`src/rtl/hazard_forward_ctrl.sv`:
```
// Hazard and forwarding controller at the ID/EX boundary.
// Drives EX forwarding selects, load-use and mul/div stalls, and a stall counter.
module hazard_forward_ctrl #(
  parameter int AW     = 5,
  parameter int NSRC   = 2,
  parameter int MD_LAT = 4,
  parameter int CW     = 16
) (
  input  logic              CLK,
  input  logic              RST,
  input  logic [NSRC*AW-1:0] ARS_EX,
  input  logic [NSRC*AW-1:0] ARS_ID,
  input  logic [NSRC-1:0]   USE_ID,
  input  logic              MD_ID,
  input  logic [AW-1:0]     ARD_EX,
  input  logic              REGWRITE_EX,
  input  logic              MEMREAD_EX,
  input  logic [AW-1:0]     ARD_EX_MEM,
  input  logic              REGWRITE_EX_MEM,
  input  logic [AW-1:0]     ARD_MEM_WB,
  input  logic              REGWRITE_MEM_WB,
  input  logic              MD_START,
  output logic [NSRC*2-1:0] FORWARD,
  output logic              STALL,
  output logic              BUBBLE,
  output logic              MD_BUSY,
  output logic              MD_WB,
  output logic [AW-1:0]     MD_RD,
  output logic [CW-1:0]     STALL_CNT
);

  localparam int CNTW = (MD_LAT > 2) ? $clog2(MD_LAT - 1) : 1;

  typedef enum logic [1:0] {
    S_IDLE,
    S_BUSY,
    S_DONE
  } md_state_e;

  md_state_e       state_q, state_d;
  logic [CNTW-1:0] cnt_q, cnt_d;
  logic [AW-1:0]   md_rd_q, md_rd_d;
  logic [CW-1:0]   stall_cnt_q, stall_cnt_d;

  logic [NSRC*2-1:0] fwd;
  logic              ld_use;
  logic              md_haz;
  logic              stall;

  always_comb begin
    fwd = '0;
    for (int i = 0; i < NSRC; i++) begin
      if (REGWRITE_EX_MEM && ARD_EX_MEM != '0 &&
          ARD_EX_MEM == ARS_EX[i*AW +: AW]) begin
        fwd[i*2 +: 2] = 2'b10;
      end else if (REGWRITE_MEM_WB && ARD_MEM_WB != '0 &&
                   ARD_MEM_WB == ARS_EX[i*AW +: AW]) begin
        fwd[i*2 +: 2] = 2'b01;
      end
    end
  end

  always_comb begin
    ld_use = 1'b0;
    md_haz = 1'b0;
    for (int i = 0; i < NSRC; i++) begin
      if (USE_ID[i] && ARS_ID[i*AW +: AW] == ARD_EX)
        ld_use = 1'b1;
      if (USE_ID[i] && md_rd_q != '0 && ARS_ID[i*AW +: AW] == md_rd_q)
        md_haz = 1'b1;
    end
    ld_use = ld_use && MEMREAD_EX && REGWRITE_EX && ARD_EX != '0;
    md_haz = (state_q != S_IDLE) && (md_haz || MD_ID);
    stall  = ld_use || md_haz;
  end

  // A start seen outside IDLE is dropped; the unit is single-issue.
  always_comb begin
    state_d = state_q;
    cnt_d   = cnt_q;
    md_rd_d = md_rd_q;
    unique case (state_q)
      S_IDLE: begin
        if (MD_START) begin
          state_d = S_BUSY;
          cnt_d   = CNTW'(MD_LAT - 2);
          md_rd_d = ARD_EX;
        end
      end
      S_BUSY: begin
        if (cnt_q == '0) state_d = S_DONE;
        else             cnt_d   = cnt_q - 1'b1;
      end
      S_DONE:  state_d = S_IDLE;
      default: state_d = S_IDLE;
    endcase
  end

  always_comb begin
    stall_cnt_d = stall_cnt_q;
    if (stall && stall_cnt_q != '1)
      stall_cnt_d = stall_cnt_q + 1'b1;
  end

  always_ff @(posedge CLK or posedge RST) begin
    if (RST) begin
      state_q     <= S_IDLE;
      cnt_q       <= '0;
      md_rd_q     <= '0;
      stall_cnt_q <= '0;
    end else begin
      state_q     <= state_d;
      cnt_q       <= cnt_d;
      md_rd_q     <= md_rd_d;
      stall_cnt_q <= stall_cnt_d;
    end
  end

  assign FORWARD   = fwd;
  assign STALL     = stall;
  assign BUBBLE    = stall;
  assign MD_BUSY   = (state_q != S_IDLE);
  assign MD_WB     = (state_q == S_DONE);
  assign MD_RD     = md_rd_q;
  assign STALL_CNT = stall_cnt_q;

endmodule

```
`config.mk`:
```
export PLATFORM = ihp-sg13g2
export DESIGN_NAME = hazard_forward_ctrl
export DESIGN_NICKNAME = d
export VERILOG_FILES = /design/src/rtl/hazard_forward_ctrl.sv
export SDC_FILE = /design/constraint.sdc
export NUM_CORES = 1
export LEC_CHECK = 0
export ABC_AREA = 1
export BUFFER_PORTS_ARGS = -buffer_cell sg13g2_buf_2
export CAP_MARGIN = 20
export CORE_MARGIN = 20
export CORE_UTILIZATION = 49
export CTS_CLUSTER_SIZE = 4
export DETAILED_ROUTE_END_ITERATION = 12
export PLACE_DENSITY_LB_ADDON = 0.3
export SYNTH_ARGS = -nofsm -noshare
export SYNTH_HDL_FRONTEND = slang
export SYNTH_SLANG_ARGS = --single-unit
```
`constraint.sdc`:
```
create_clock -name CLK -period 2.54 [get_ports CLK]
set_clock_uncertainty 0.1 [all_clocks]
set_input_delay 0.381 -clock CLK [delete_from_list [all_inputs] [get_ports CLK]]
set_output_delay 0.381 -clock CLK [all_outputs]
set_load 0.01 [all_outputs]
```
==> key figures, run 1 <==
Power
  • Combinational share of power: 32.6%
  • P_sw: 0.000404 W
  • Worst vdd ir: between 3 and 4 mV
  • Flop pwr share: between 50 and 60%
  • Static leakage: roughly 150 nW
  • Internal Pwr Total: around 0.00095 W
  • Pwr per Cell Area: 334 nW/um^2
  • Clk network pwr share: 11.7%
  • Switching share of total power: between 20% and 30%

Route
  • DRC Markers: 0
  • WL/cell: 21.8 um
  • DR vias/cell: 5.30
  • Total iterations of the first detailed-routing run: 4
  • ANT nets after route: 0
  • Routed WL: 7.10 mm
  • Iteration-0 DRC Markers: 58
  • Vias: between 1500 and 2000

Layout
  • Commonest non-fill, non-tap cell in the layout: buf_2
  • Layout cell share with drive strength beyond 1: between 20% and 30%
  • Synth-to-layout area growth: 23.0%
  • Highest-count cells in the layout ignoring fill and taps: buf_2, nand2_1, inv_1, dfrbpq_1
  • Fin nets: between 300 and 400
  • N_diodes: 0
  • Util after Layout: about two thirds
  • # fillers: 340

Timing
  • Max-fanout violation count: 0
  • Slew HR: 90.3%
  • Worst-Margin Slew: 0.243 ns
  • Final setup fails: 0
  • Period utilization: approximately nine tenths
  • Fmax: around 450 MHz
  • Final min period: 2.25 ns
  • Fin Hold WS: approximately 0.21 ns
  • Slew Limit Fails: 0
  • RSZ-0062 raised after global routing: false
  • Final hold vios: 0
  • Sum Neg Setup Slack: 0 ns

Die
  • Tap Cells: 0
  • Die height: between 100 and 150 um
  • Core Footprint: just over 6000 sq um
  • Initial core utilization: between 50% and 60%
  • Area of the die: 14900 sq um
  • DIE WIDTH: 122 um
  • Std-Cell Rows: 20
  • # IOs: 74

Run
  • Number of max-cap violations: 0

Synth
  • Post-Synthesis Cells: between 200 and 250
  • Mean Syn Cell Area: roughly 14 sq um
  • Post-synth net total: around 290
  • Synth Register Bits: 25
  • Yosys cell types: 22
  • Mapped cell area: 3290 sq um
  • Ys flop type: dfrbpq_1
  • Sequential area share after synthesis: 37.2%
  • Yosys warns: 1

GRT
  • Gr ovfl total: 0
  • Vias in the first global route: 1815
  • Total track usage: under 10%
  • Largest net degree at the start of global routing: 9
  • Antenna violations before repair: 0
  • First-pass GRT wire length: around 11 mm

Placed design
  • DP Wirelength: 6.09 mm
  • IO Port Bufs: 73
  • RePlAce Congestion: 0.572

CTS
  • Clk root buf: buf_4
  • Post-cts resize count: 0
  • Clock Path Buffers: 2
  • Setup Fix Bufs, Post-CTS: 0
  • # hold bufs at CTS: 0
  • Clock sink count: 25
  • Clock latency at the later pin of the worst-skew pair: approximately 0.19 ns
  • H-Tree Depth: 2
  • CTS tree: built
  • Clk pin slew, worst setup/hold paths: about 0.050 ns
  • Total CTS buffers: 5

Status
  • Outcome: complete, no violations

Setup path
  • Crit path max fanout: 8
  • Crit path DAT: 2.22 ns
  • Worst Path Required: approximately 2.5 ns
  • Type of origin of the critical path: flip-flop
  • Critical Path End Type: flip-flop
  • Critical path type: flip-flop to flip-flop

Hold path
  • HP Class: flip-flop to flip-flop
-- routing by layer --
metal / part of all wire, % / track usage [%] / wire length, um
Metal2: 51 / 16.4 / 3640
Metal3: 47 / 10.8 / 3370
Metal4: 1.2 / 0 / 88
Metal5: 0 / 0 / 0
-- critical path: stages, from the launching register on --
cell      delay [ns]
dfrbpq_1        0.25
nand2_2         0.09
nor3_2          0.16
nand4_1         0.25
nor3_2          0.18
nand3_1         0.22
nor3_2          0.16
nand3_1         0.26
nand2_2         0.19
buf_2           0.18
nand2_1         0.07
nand2_1         0.03
-- power groups by stage --
stage,registers [W],logic (W),clock network (W)
2_1_floorplan,0.000755,0.000273,0
3_3_place_gp,0.000754,0.000435,0
3_5_place_dp,0.000759,0.000446,0
4_1_cts,0.000752,0.000447,0.000163
5_1_grt,0.000763,0.000492,0.000177
6_report,0.000752,0.000441,0.000158
-- synth_stat cells, types with 5 or more instances --
master / n / share of area (%)
nand2_1: 40 / 8.8
xnor2_1: 23 / 10
xor2_1: 16 / 7.1
a21oi_1: 5 / 1.4
dfrbpq_1: 25 / 37
nor2b_1: 10 / 2.8
nand2_2: 12 / 4.0
o21ai_1: 16 / 4.4
nor3_1: 8 / 2.2
nor4_1: 5 / 1.7
nor2_1: 17 / 3.8
nand3_1: 23 / 6.3
inv_1: 27 / 4.5
-- metrics by stage --
stage                     setup slack, ns  instances  instance area, sq um  power (W)
after floorplan                     0.733        242                  3290    0.00103
after global placement              0.441        318                  3960    0.00119
after detailed placement            0.307        318                  3960    0.00120
after CTS                           0.283        326                  4050    0.00136
after global routing               0.0344        326                  4050    0.00143
final                               0.293        326                  4050    0.00135
-- flip-flops by register name (all words and copies together), names as in the netlist --
register   cells
MD_RD          5
STALL_CNT     16
cnt_q          2
state_q        2
-- final cells by class --
type	instances	area [sq um]	area share [%]
sequential	25	1220	30.3
clock buffer	5	72.6	1.79
inverter	27	147	3.63
clock inverter	3	16.3	0.404
timing repair buffer	81	722	17.8
multi-input combinational	185	1860	46.1
-- worst paths after layout --
check / end / slack [ns] / cells past startpoint / start
max: STALL_CNT[9] / 0.29 / 11 / STALL_CNT[0]
min reg2reg: STALL_CNT[8] / 0.21 / 2 / STALL_CNT[8]
max reg2reg: STALL_CNT[9] / 0.29 / 11 / STALL_CNT[0]
min: STALL_CNT[8] / 0.21 / 2 / STALL_CNT[8]
max in group asynchronous: STALL_CNT[5] / 1.48 / 4 / RST
min in group asynchronous: STALL_CNT[14] / 0.34 / 2 / RST
-- kinds of logic (layout without fill, tap and decap cells) --
family | after synthesis | after routing | synth area share [%]
AO/OA/AOI/OAI | 21 | 21 | 5.79
XOR/XNOR | 39 | 39 | 17.2
buffers and inverters | 32 | 116 | 6.12
flip-flops | 25 | 25 | 37.2
multiplexers | 1 | 1 | 0.552
AND/OR/NAND/NOR | 124 | 124 | 33.1
(Power assumes the default switching activity.)
==> run 2, diff against run 1 <==
--- a/constraint.sdc
+++ b/constraint.sdc
@@ -3,3 +3,3 @@
 set_input_delay 0.381 -clock CLK [delete_from_list [all_inputs] [get_ports CLK]]
 set_output_delay 0.381 -clock CLK [all_outputs]
-set_load 0.01 [all_outputs]
+set_load 0.02 [all_outputs]
==> key figures, run 2 (synthesis results as in run 1) <==
Route
  • Total iterations of the first detailed-routing run: 4 (unchanged)
  • Metal4 routed WL: 70 um (was 88 um)
  • Vias: 1746 (was 1728)
  • Iteration-0 DRC Markers: 62 (was 58)
  • DRC Markers: 0 (unchanged)
  • ANT nets after route: 0 (unchanged)
  • Routed WL: 7.08 mm (was 7.10 mm)
  • DR vias/cell: 5.36 (was 5.30)
  • WL Metal2: 3.64 mm (about the same)
  • WL/cell: 21.7 um (was 21.8 um)
  • DR WL Metal3: 3.37 mm (about the same)

Timing
  • Worst-Margin Slew: 0.239 ns (was 0.243 ns)
  • RSZ-0062 raised after global routing: false (unchanged)
  • Final hold vios: 0 (unchanged)
  • Final worst-path setup slack: 0.263 ns (was 0.293 ns)
  • Final setup fails: 0 (unchanged)
  • Max-fanout violation count: 0 (unchanged)
  • Sum Neg Setup Slack: 0 ns (unchanged)
  • Slew HR: 90.5% (was 90.3%)
  • Final min period: 2.28 ns (was 2.25 ns)
  • Slew Limit Fails: 0 (unchanged)
  • Fmax: 439 MHz (was 445 MHz)
  • Period utilization: 89.6% (was 88.4%)

Power
  • Combinational share of power: 34.2% (was 32.6%)
  • Clk network pwr share: 11.4% (was 11.7%)
  • Internal Pwr Total: 0.000948 W (was 0.000947 W)
  • Flop pwr share: 54.3% (was 55.7%)
  • Pwr per Cell Area: 342 nW/um^2 (was 334 nW/um^2)
  • Worst vdd ir: 2.67 mV (was 3.49 mV)
  • P_sw: 0.000437 W (was 0.000404 W)
  • Switching share of total power: 31.6% (was 29.9%)
  • Static leakage: 150 nW (about the same)

Setup path
  • Reg-to-Reg Start: STALL_CNT[0] (unchanged)
  • Slowest cell delay on critical path: 0.26 ns (about the same)
  • R2r endpoint: STALL_CNT[10] (was STALL_CNT[9])
  • Type of origin of the critical path: flip-flop (unchanged)
  • Crit path max fanout: 8 (unchanged)
  • WP buf/inv: 1 (unchanged)
  • Top delay family on crit path: simple AND/OR/NAND/NOR gates (unchanged)
  • Register-to-Register Path Depth: 11 (unchanged)
  • Critical Path End Type: flip-flop (unchanged)
  • Crit-path cells: nand2_2 > nor3_2 > nand4_1 > nor3_2 > nand3_1 > nor3_2 > nand3_1 > nand2_2 > buf_2 > nand2_1 > nand2_1 (unchanged)
  • Cell mode on critical path: nor3_2 (unchanged)
  • Crit path max-delay cell type: nand3_1 (unchanged)
  • Critical path type: flip-flop to flip-flop (unchanged)
  • Internal reg-to-reg setup slack: 0.26 ns (was 0.29 ns)
  • Crit path DAT: 2.25 ns (was 2.22 ns)
  • Worst Path Required: 2.52 ns (was 2.51 ns)

Die
  • Std-Cell Rows: 20 (unchanged)
  • # IOs: 74 (unchanged)
  • Tap Cells: 0 (unchanged)
  • DIE WIDTH: 122 um (unchanged)
  • Die height: 122 um (unchanged)
  • Area of the die: 14900 sq um (unchanged)
  • Initial core utilization: 53.3% (unchanged)
  • Core Footprint: 6170 sq um (unchanged)

GRT
  • Total track usage: 6.65% (was 6.64%)
  • Metal3 GRT Util: 11.1% (was 10.8%)
  • Largest net degree at the start of global routing: 9 (unchanged)
  • GR Layer Usage Metal2: 16.1% (was 16.4%)
  • Metal4 Usage GRT: 0% (unchanged)
  • Gr ovfl total: 0 (unchanged)
  • Vias in the first global route: 1770 (was 1815)
  • First-pass GRT wire length: 10.9 mm (about the same)
  • GRT Max-Usage Layer: Metal2 (unchanged)
  • Antenna violations before repair: 0 (unchanged)

CTS
  • Clock Path Buffers: 2 (unchanged)
  • Clock sink count: 25 (unchanged)
  • Post-cts resize count: 0 (unchanged)
  • H-Tree Depth: 2 (unchanged)
  • Clock latency at the later pin of the worst-skew pair: 0.19 ns (about the same)
  • CTS tree: built (unchanged)
  • Clk pin slew, worst setup/hold paths: 0.05 ns (about the same)
  • # hold bufs at CTS: 0 (unchanged)
  • Clk root buf: buf_4 (unchanged)
  • Setup Fix Bufs, Post-CTS: 0 (unchanged)
  • Total CTS buffers: 5 (unchanged)

Layout
  • Layout cell share with drive strength beyond 1: 28.8% (unchanged)
  • Highest-count cells in the layout ignoring fill and taps: buf_2, nand2_1, inv_1, dfrbpq_1 (unchanged)
  • Commonest non-fill, non-tap cell in the layout: buf_2 (unchanged)
  • Synth-to-layout area growth: 23.0% (unchanged)
  • N_diodes: 0 (unchanged)
  • Largest register FFs: 16 (unchanged)
  • Fin nets: 370 (unchanged)
  • Final instance area: 4050 sq um (unchanged)

Hold path
  • WHS Endpoint: STALL_CNT[8] (unchanged)
  • Worst Hold Depth: 2 (unchanged)
  • HP Class: flip-flop to flip-flop (unchanged)
  • Hold path start: STALL_CNT[8] (unchanged)

Placed design
  • Pre-CTS setup slack: 0.298 ns (was 0.307 ns)
  • Post-DP Area: 3960 sq um (unchanged)
  • IO Port Bufs: 73 (unchanged)
  • DP Wirelength: 6.13 mm (was 6.09 mm)
  • RePlAce Congestion: 0.572 (about the same)

Run
  • Number of max-cap violations: 0 (unchanged)

Status
  • Outcome: complete, no violations (unchanged)
==> run 2: worst reg2reg max path, stage delays in order, from the launching register on <==
cell	delay (ns)
dfrbpq_1	0.25
nand2_2	0.10
nor3_2	0.16
nand4_1	0.23
nor3_2	0.19
nand3_1	0.23
nor3_2	0.16
nand3_1	0.26
nand2_2	0.19
buf_2	0.18
nand2_1	0.07
nand2_1	0.03
==> run 2: power groups by stage <==
stage | sequential [W] | clock (W) | combinational (W)
floorplan | 0.000781 | 0 | 0.000283
global placement | 0.000754 | 0 | 0.000473
detailed placement | 0.000760 | 0 | 0.000480
CTS | 0.000754 | 0.000163 | 0.000481
global route | 0.000764 | 0.000177 | 0.000530
finish | 0.000752 | 0.000159 | 0.000474
==> run 2: cell type report <==
cell class              count  area (sq um)
clock inverters             3          16.3
flip-flops and latches     25          1220
inverters                  27           147
multi-input cells         185          1860
repair buffers             81           722
clock buffers               5          72.6
fillers                   346          2120
==> run 2: worst max path at each step <==
stage                       startpoint       endpoint  slack, ns  depth (start not counted)
after global routing      STALL_CNT[0]  STALL_CNT[10]       0.05                         11
after CTS                 STALL_CNT[0]   STALL_CNT[8]       0.29                         11
after detailed placement  STALL_CNT[0]   STALL_CNT[8]       0.30                         11
final                     STALL_CNT[0]  STALL_CNT[10]       0.26                         11
after floorplan           STALL_CNT[0]   STALL_CNT[4]       0.69                         11
after global placement    STALL_CNT[0]  STALL_CNT[10]       0.44                         11
==> run 2: routing by layer <==
metal	vias to the layer above	part of all wire (%)
Metal4	0	0.99
Metal5	-	0
Metal1	969	-
Metal3	14	48
Metal2	763	51
==> run 2: per-stage QoR <==
stage | std cells | hold slack, ns | total power (W) | util [%]
after detailed placement | 318 | 0.195 | 0.00124 | 64.1
after CTS | 326 | 0.207 | 0.00140 | 65.6
after global placement | 318 | 0.190 | 0.00123 | 64.1
after global routing | 326 | 0.224 | 0.00147 | 65.6
final | 326 | 0.202 | 0.00138 | 65.6
after floorplan | 242 | 0.178 | 0.00106 | -
==> run 3, diff against run 2 <==
Settings changed: GPL_TIMING_DRIVEN from default to 0.
==> key figures, run 3 (synthesis results as in run 1) <==
Route
  • DRC Markers: 0 (unchanged)
  • Vias: 1729 (was 1746)
  • Routed WL: 7.20 mm (was 7.08 mm)
  • Metal4 routed WL: 90 um (was 70 um)
  • WL/cell: 21.5 um (was 21.7 um)
  • ANT nets after route: 0 (unchanged)
  • Iteration-0 DRC Markers: 67 (was 62)
  • DR WL Metal3: 3.35 mm (was 3.37 mm)
  • WL Metal2: 3.76 mm (was 3.64 mm)
  • Total iterations of the first detailed-routing run: 4 (unchanged)
  • DR vias/cell: 5.16 (was 5.36)

Timing
  • Max-fanout violation count: 0 (unchanged)
  • Worst-Margin Slew: 0.263 ns (was 0.239 ns)
  • Final setup fails: 0 (unchanged)
  • Slew Limit Fails: 0 (unchanged)
  • Slew HR: 89.5% (was 90.5%)
  • Final worst-path setup slack: 0.269 ns (was 0.263 ns)
  • Sum Neg Setup Slack: 0 ns (unchanged)
  • Period utilization: 89.4% (was 89.6%)
  • RSZ-0062 raised after global routing: false (unchanged)
  • Final min period: 2.27 ns (was 2.28 ns)
  • Fmax: 440 MHz (was 439 MHz)
  • Final hold vios: 0 (unchanged)

Layout
  • Util after Layout: 67.0% (was 65.6%)
  • Commonest non-fill, non-tap cell in the layout: buf_2 (unchanged)
  • Layout cell share with drive strength beyond 1: 28.7% (was 28.8%)
  • Highest-count cells in the layout ignoring fill and taps: buf_2, nand2_1, inv_1, dfrbpq_1 (unchanged)
  • Synth-to-layout area growth: 25.7% (was 23.0%)
  • Post-route insts no fill: 335 (was 326)
  • Fin nets: 379 (was 370)
  • N_diodes: 0 (unchanged)
  • Largest register FFs: 16 (unchanged)

Die
  • Std-Cell Rows: 20 (unchanged)
  • # IOs: 74 (unchanged)
  • DIE WIDTH: 122 um (unchanged)
  • Initial core utilization: 53.3% (unchanged)
  • Tap Cells: 0 (unchanged)
  • Core Footprint: 6170 sq um (unchanged)
  • Area of the die: 14900 sq um (unchanged)
  • Die height: 122 um (unchanged)

Status
  • Outcome: complete, no violations (unchanged)

Power
  • Static leakage: 148 nW (was 150 nW)
  • Worst vdd ir: 3.61 mV (was 2.67 mV)
  • Pwr per Cell Area: 340 nW/um^2 (was 342 nW/um^2)

CTS
  • Clock latency at the later pin of the worst-skew pair: 0.19 ns (about the same)
  • Clk root buf: buf_4 (unchanged)
  • Clk pin slew, worst setup/hold paths: 0.04 ns (was 0.05 ns)
  • Post-cts resize count: 0 (unchanged)
  • Setup Fix Bufs, Post-CTS: 0 (unchanged)
  • H-Tree Depth: 2 (unchanged)
  • Clock Path Buffers: 2 (unchanged)
  • CTS tree: built (unchanged)
  • Total CTS buffers: 5 (unchanged)
  • # hold bufs at CTS: 0 (unchanged)
  • Clock sink count: 25 (unchanged)

Placed design
  • Placed cell count: 323 (was 318)
  • DP Wirelength: 6.14 mm (was 6.13 mm)
  • Pre-CTS setup slack: 0.181 ns (was 0.298 ns)
  • RePlAce Congestion: 0.575 (was 0.572)
  • IO Port Bufs: 73 (unchanged)

GRT
  • Largest net degree at the start of global routing: 9 (unchanged)
  • Vias in the first global route: 1879 (was 1770)
  • Total track usage: 6.81% (was 6.65%)
  • First-pass GRT wire length: 11.3 mm (was 10.9 mm)
  • Gr ovfl total: 0 (unchanged)
  • Antenna violations before repair: 0 (unchanged)

Setup path
  • Crit-path cells: nand2_2 > nor3_2 > nand4_1 > nor3_2 > nand3_1 > buf_4 > nor3_2 > nand3_1 > nand2_2 > buf_8 > buf_1 > nand2_2 > nand2_1 (was nand2_2 > nor3_2 > nand4_1 > nor3_2 > nand3_1 > nor3_2 > nand3_1 > nand2_2 > buf_2 > nand2_1 > nand2_1)
  • Crit path max-delay cell type: dfrbpq_1 (was nand3_1)
  • Critical path type: flip-flop to flip-flop (unchanged)
  • Critical Path End Type: flip-flop (unchanged)
  • Worst Path Required: 2.51 ns (was 2.52 ns)
  • Top delay family on crit path: simple AND/OR/NAND/NOR gates (unchanged)
  • WP buf/inv: 3 (was 1)
  • Slowest cell delay on critical path: 0.24 ns (was 0.26 ns)
  • Type of origin of the critical path: flip-flop (unchanged)
  • Crit path max fanout: 8 (unchanged)
  • Crit path DAT: 2.25 ns (about the same)

Run
  • Number of max-cap violations: 0 (unchanged)

Hold path
  • HP Class: flip-flop to flip-flop (unchanged)
## run 3: power breakdown
part / total (W) / internal (W) / switching, W
clock: 0.000161 / 0.0000763 / 0.0000842
combinational: 0.000497 / 0.000213 / 0.000284
sequential: 0.000748 / 0.000673 / 0.0000756
total: 0.00141 / 0.000962 / 0.000444
## run 3: layout make-up
type	count	area (sq um)
Fill cell	328	2030
Multi-Input combinational cell	185	1860
Sequential cell	25	1220
Timing Repair Buffer	85	757
Inverter	27	147
Clock buffer	5	72.6
Buffer	5	54.4
Clock inverter	3	16.3
## run 3: worst reg2reg max path, stage by stage, from the launching register on
cell and delay, ns:
dfrbpq_1 0.24, nand2_2 0.10, nor3_2 0.17, nand4_1 0.23
nor3_2 0.19, nand3_1 0.13, buf_4 0.10, nor3_2 0.11
nand3_1 0.21, nand2_2 0.13, buf_8 0.11, buf_1 0.22
nand2_2 0.08, nand2_1 0.04
## run 3: worst paths after layout
| kind | start | endpoint | slack [ns] | depth (start not counted) |
|---|---|---|---|---|
| max in group asynchronous | RST | MD_RD[1] | 1.57 | 4 |
| min reg2reg | STALL_CNT[3] | STALL_CNT[3] | 0.20 | 2 |
| min | STALL_CNT[3] | STALL_CNT[3] | 0.20 | 2 |
| max | STALL_CNT[0] | STALL_CNT[0] | 0.27 | 13 |
| min in group asynchronous | RST | MD_RD[4] | 0.47 | 3 |
| max reg2reg | STALL_CNT[0] | STALL_CNT[0] | 0.27 | 13 |
## run 3: stage by stage
step	power (W)	hold WS, ns	cell area (sq um)
final	0.00141	0.201	4140
after global routing	0.00150	0.224	4140
after CTS	0.00142	0.207	4100
after detailed placement	0.00126	0.193	4010
after global placement	0.00123	0.187	3950
after floorplan	0.00106	0.178	3290
## run 3: layer usage
| layer | global-route usage [%] | vias to the layer above | part of all wire (%) |
|---|---|---|---|
| Metal1 | - | 984 | - |
| Metal2 | 16.6 | 734 | 52 |
| Metal3 | 11.3 | 11 | 46 |
| Metal4 | 0 | 0 | 1.2 |
| Metal5 | 0 | - | 0 |
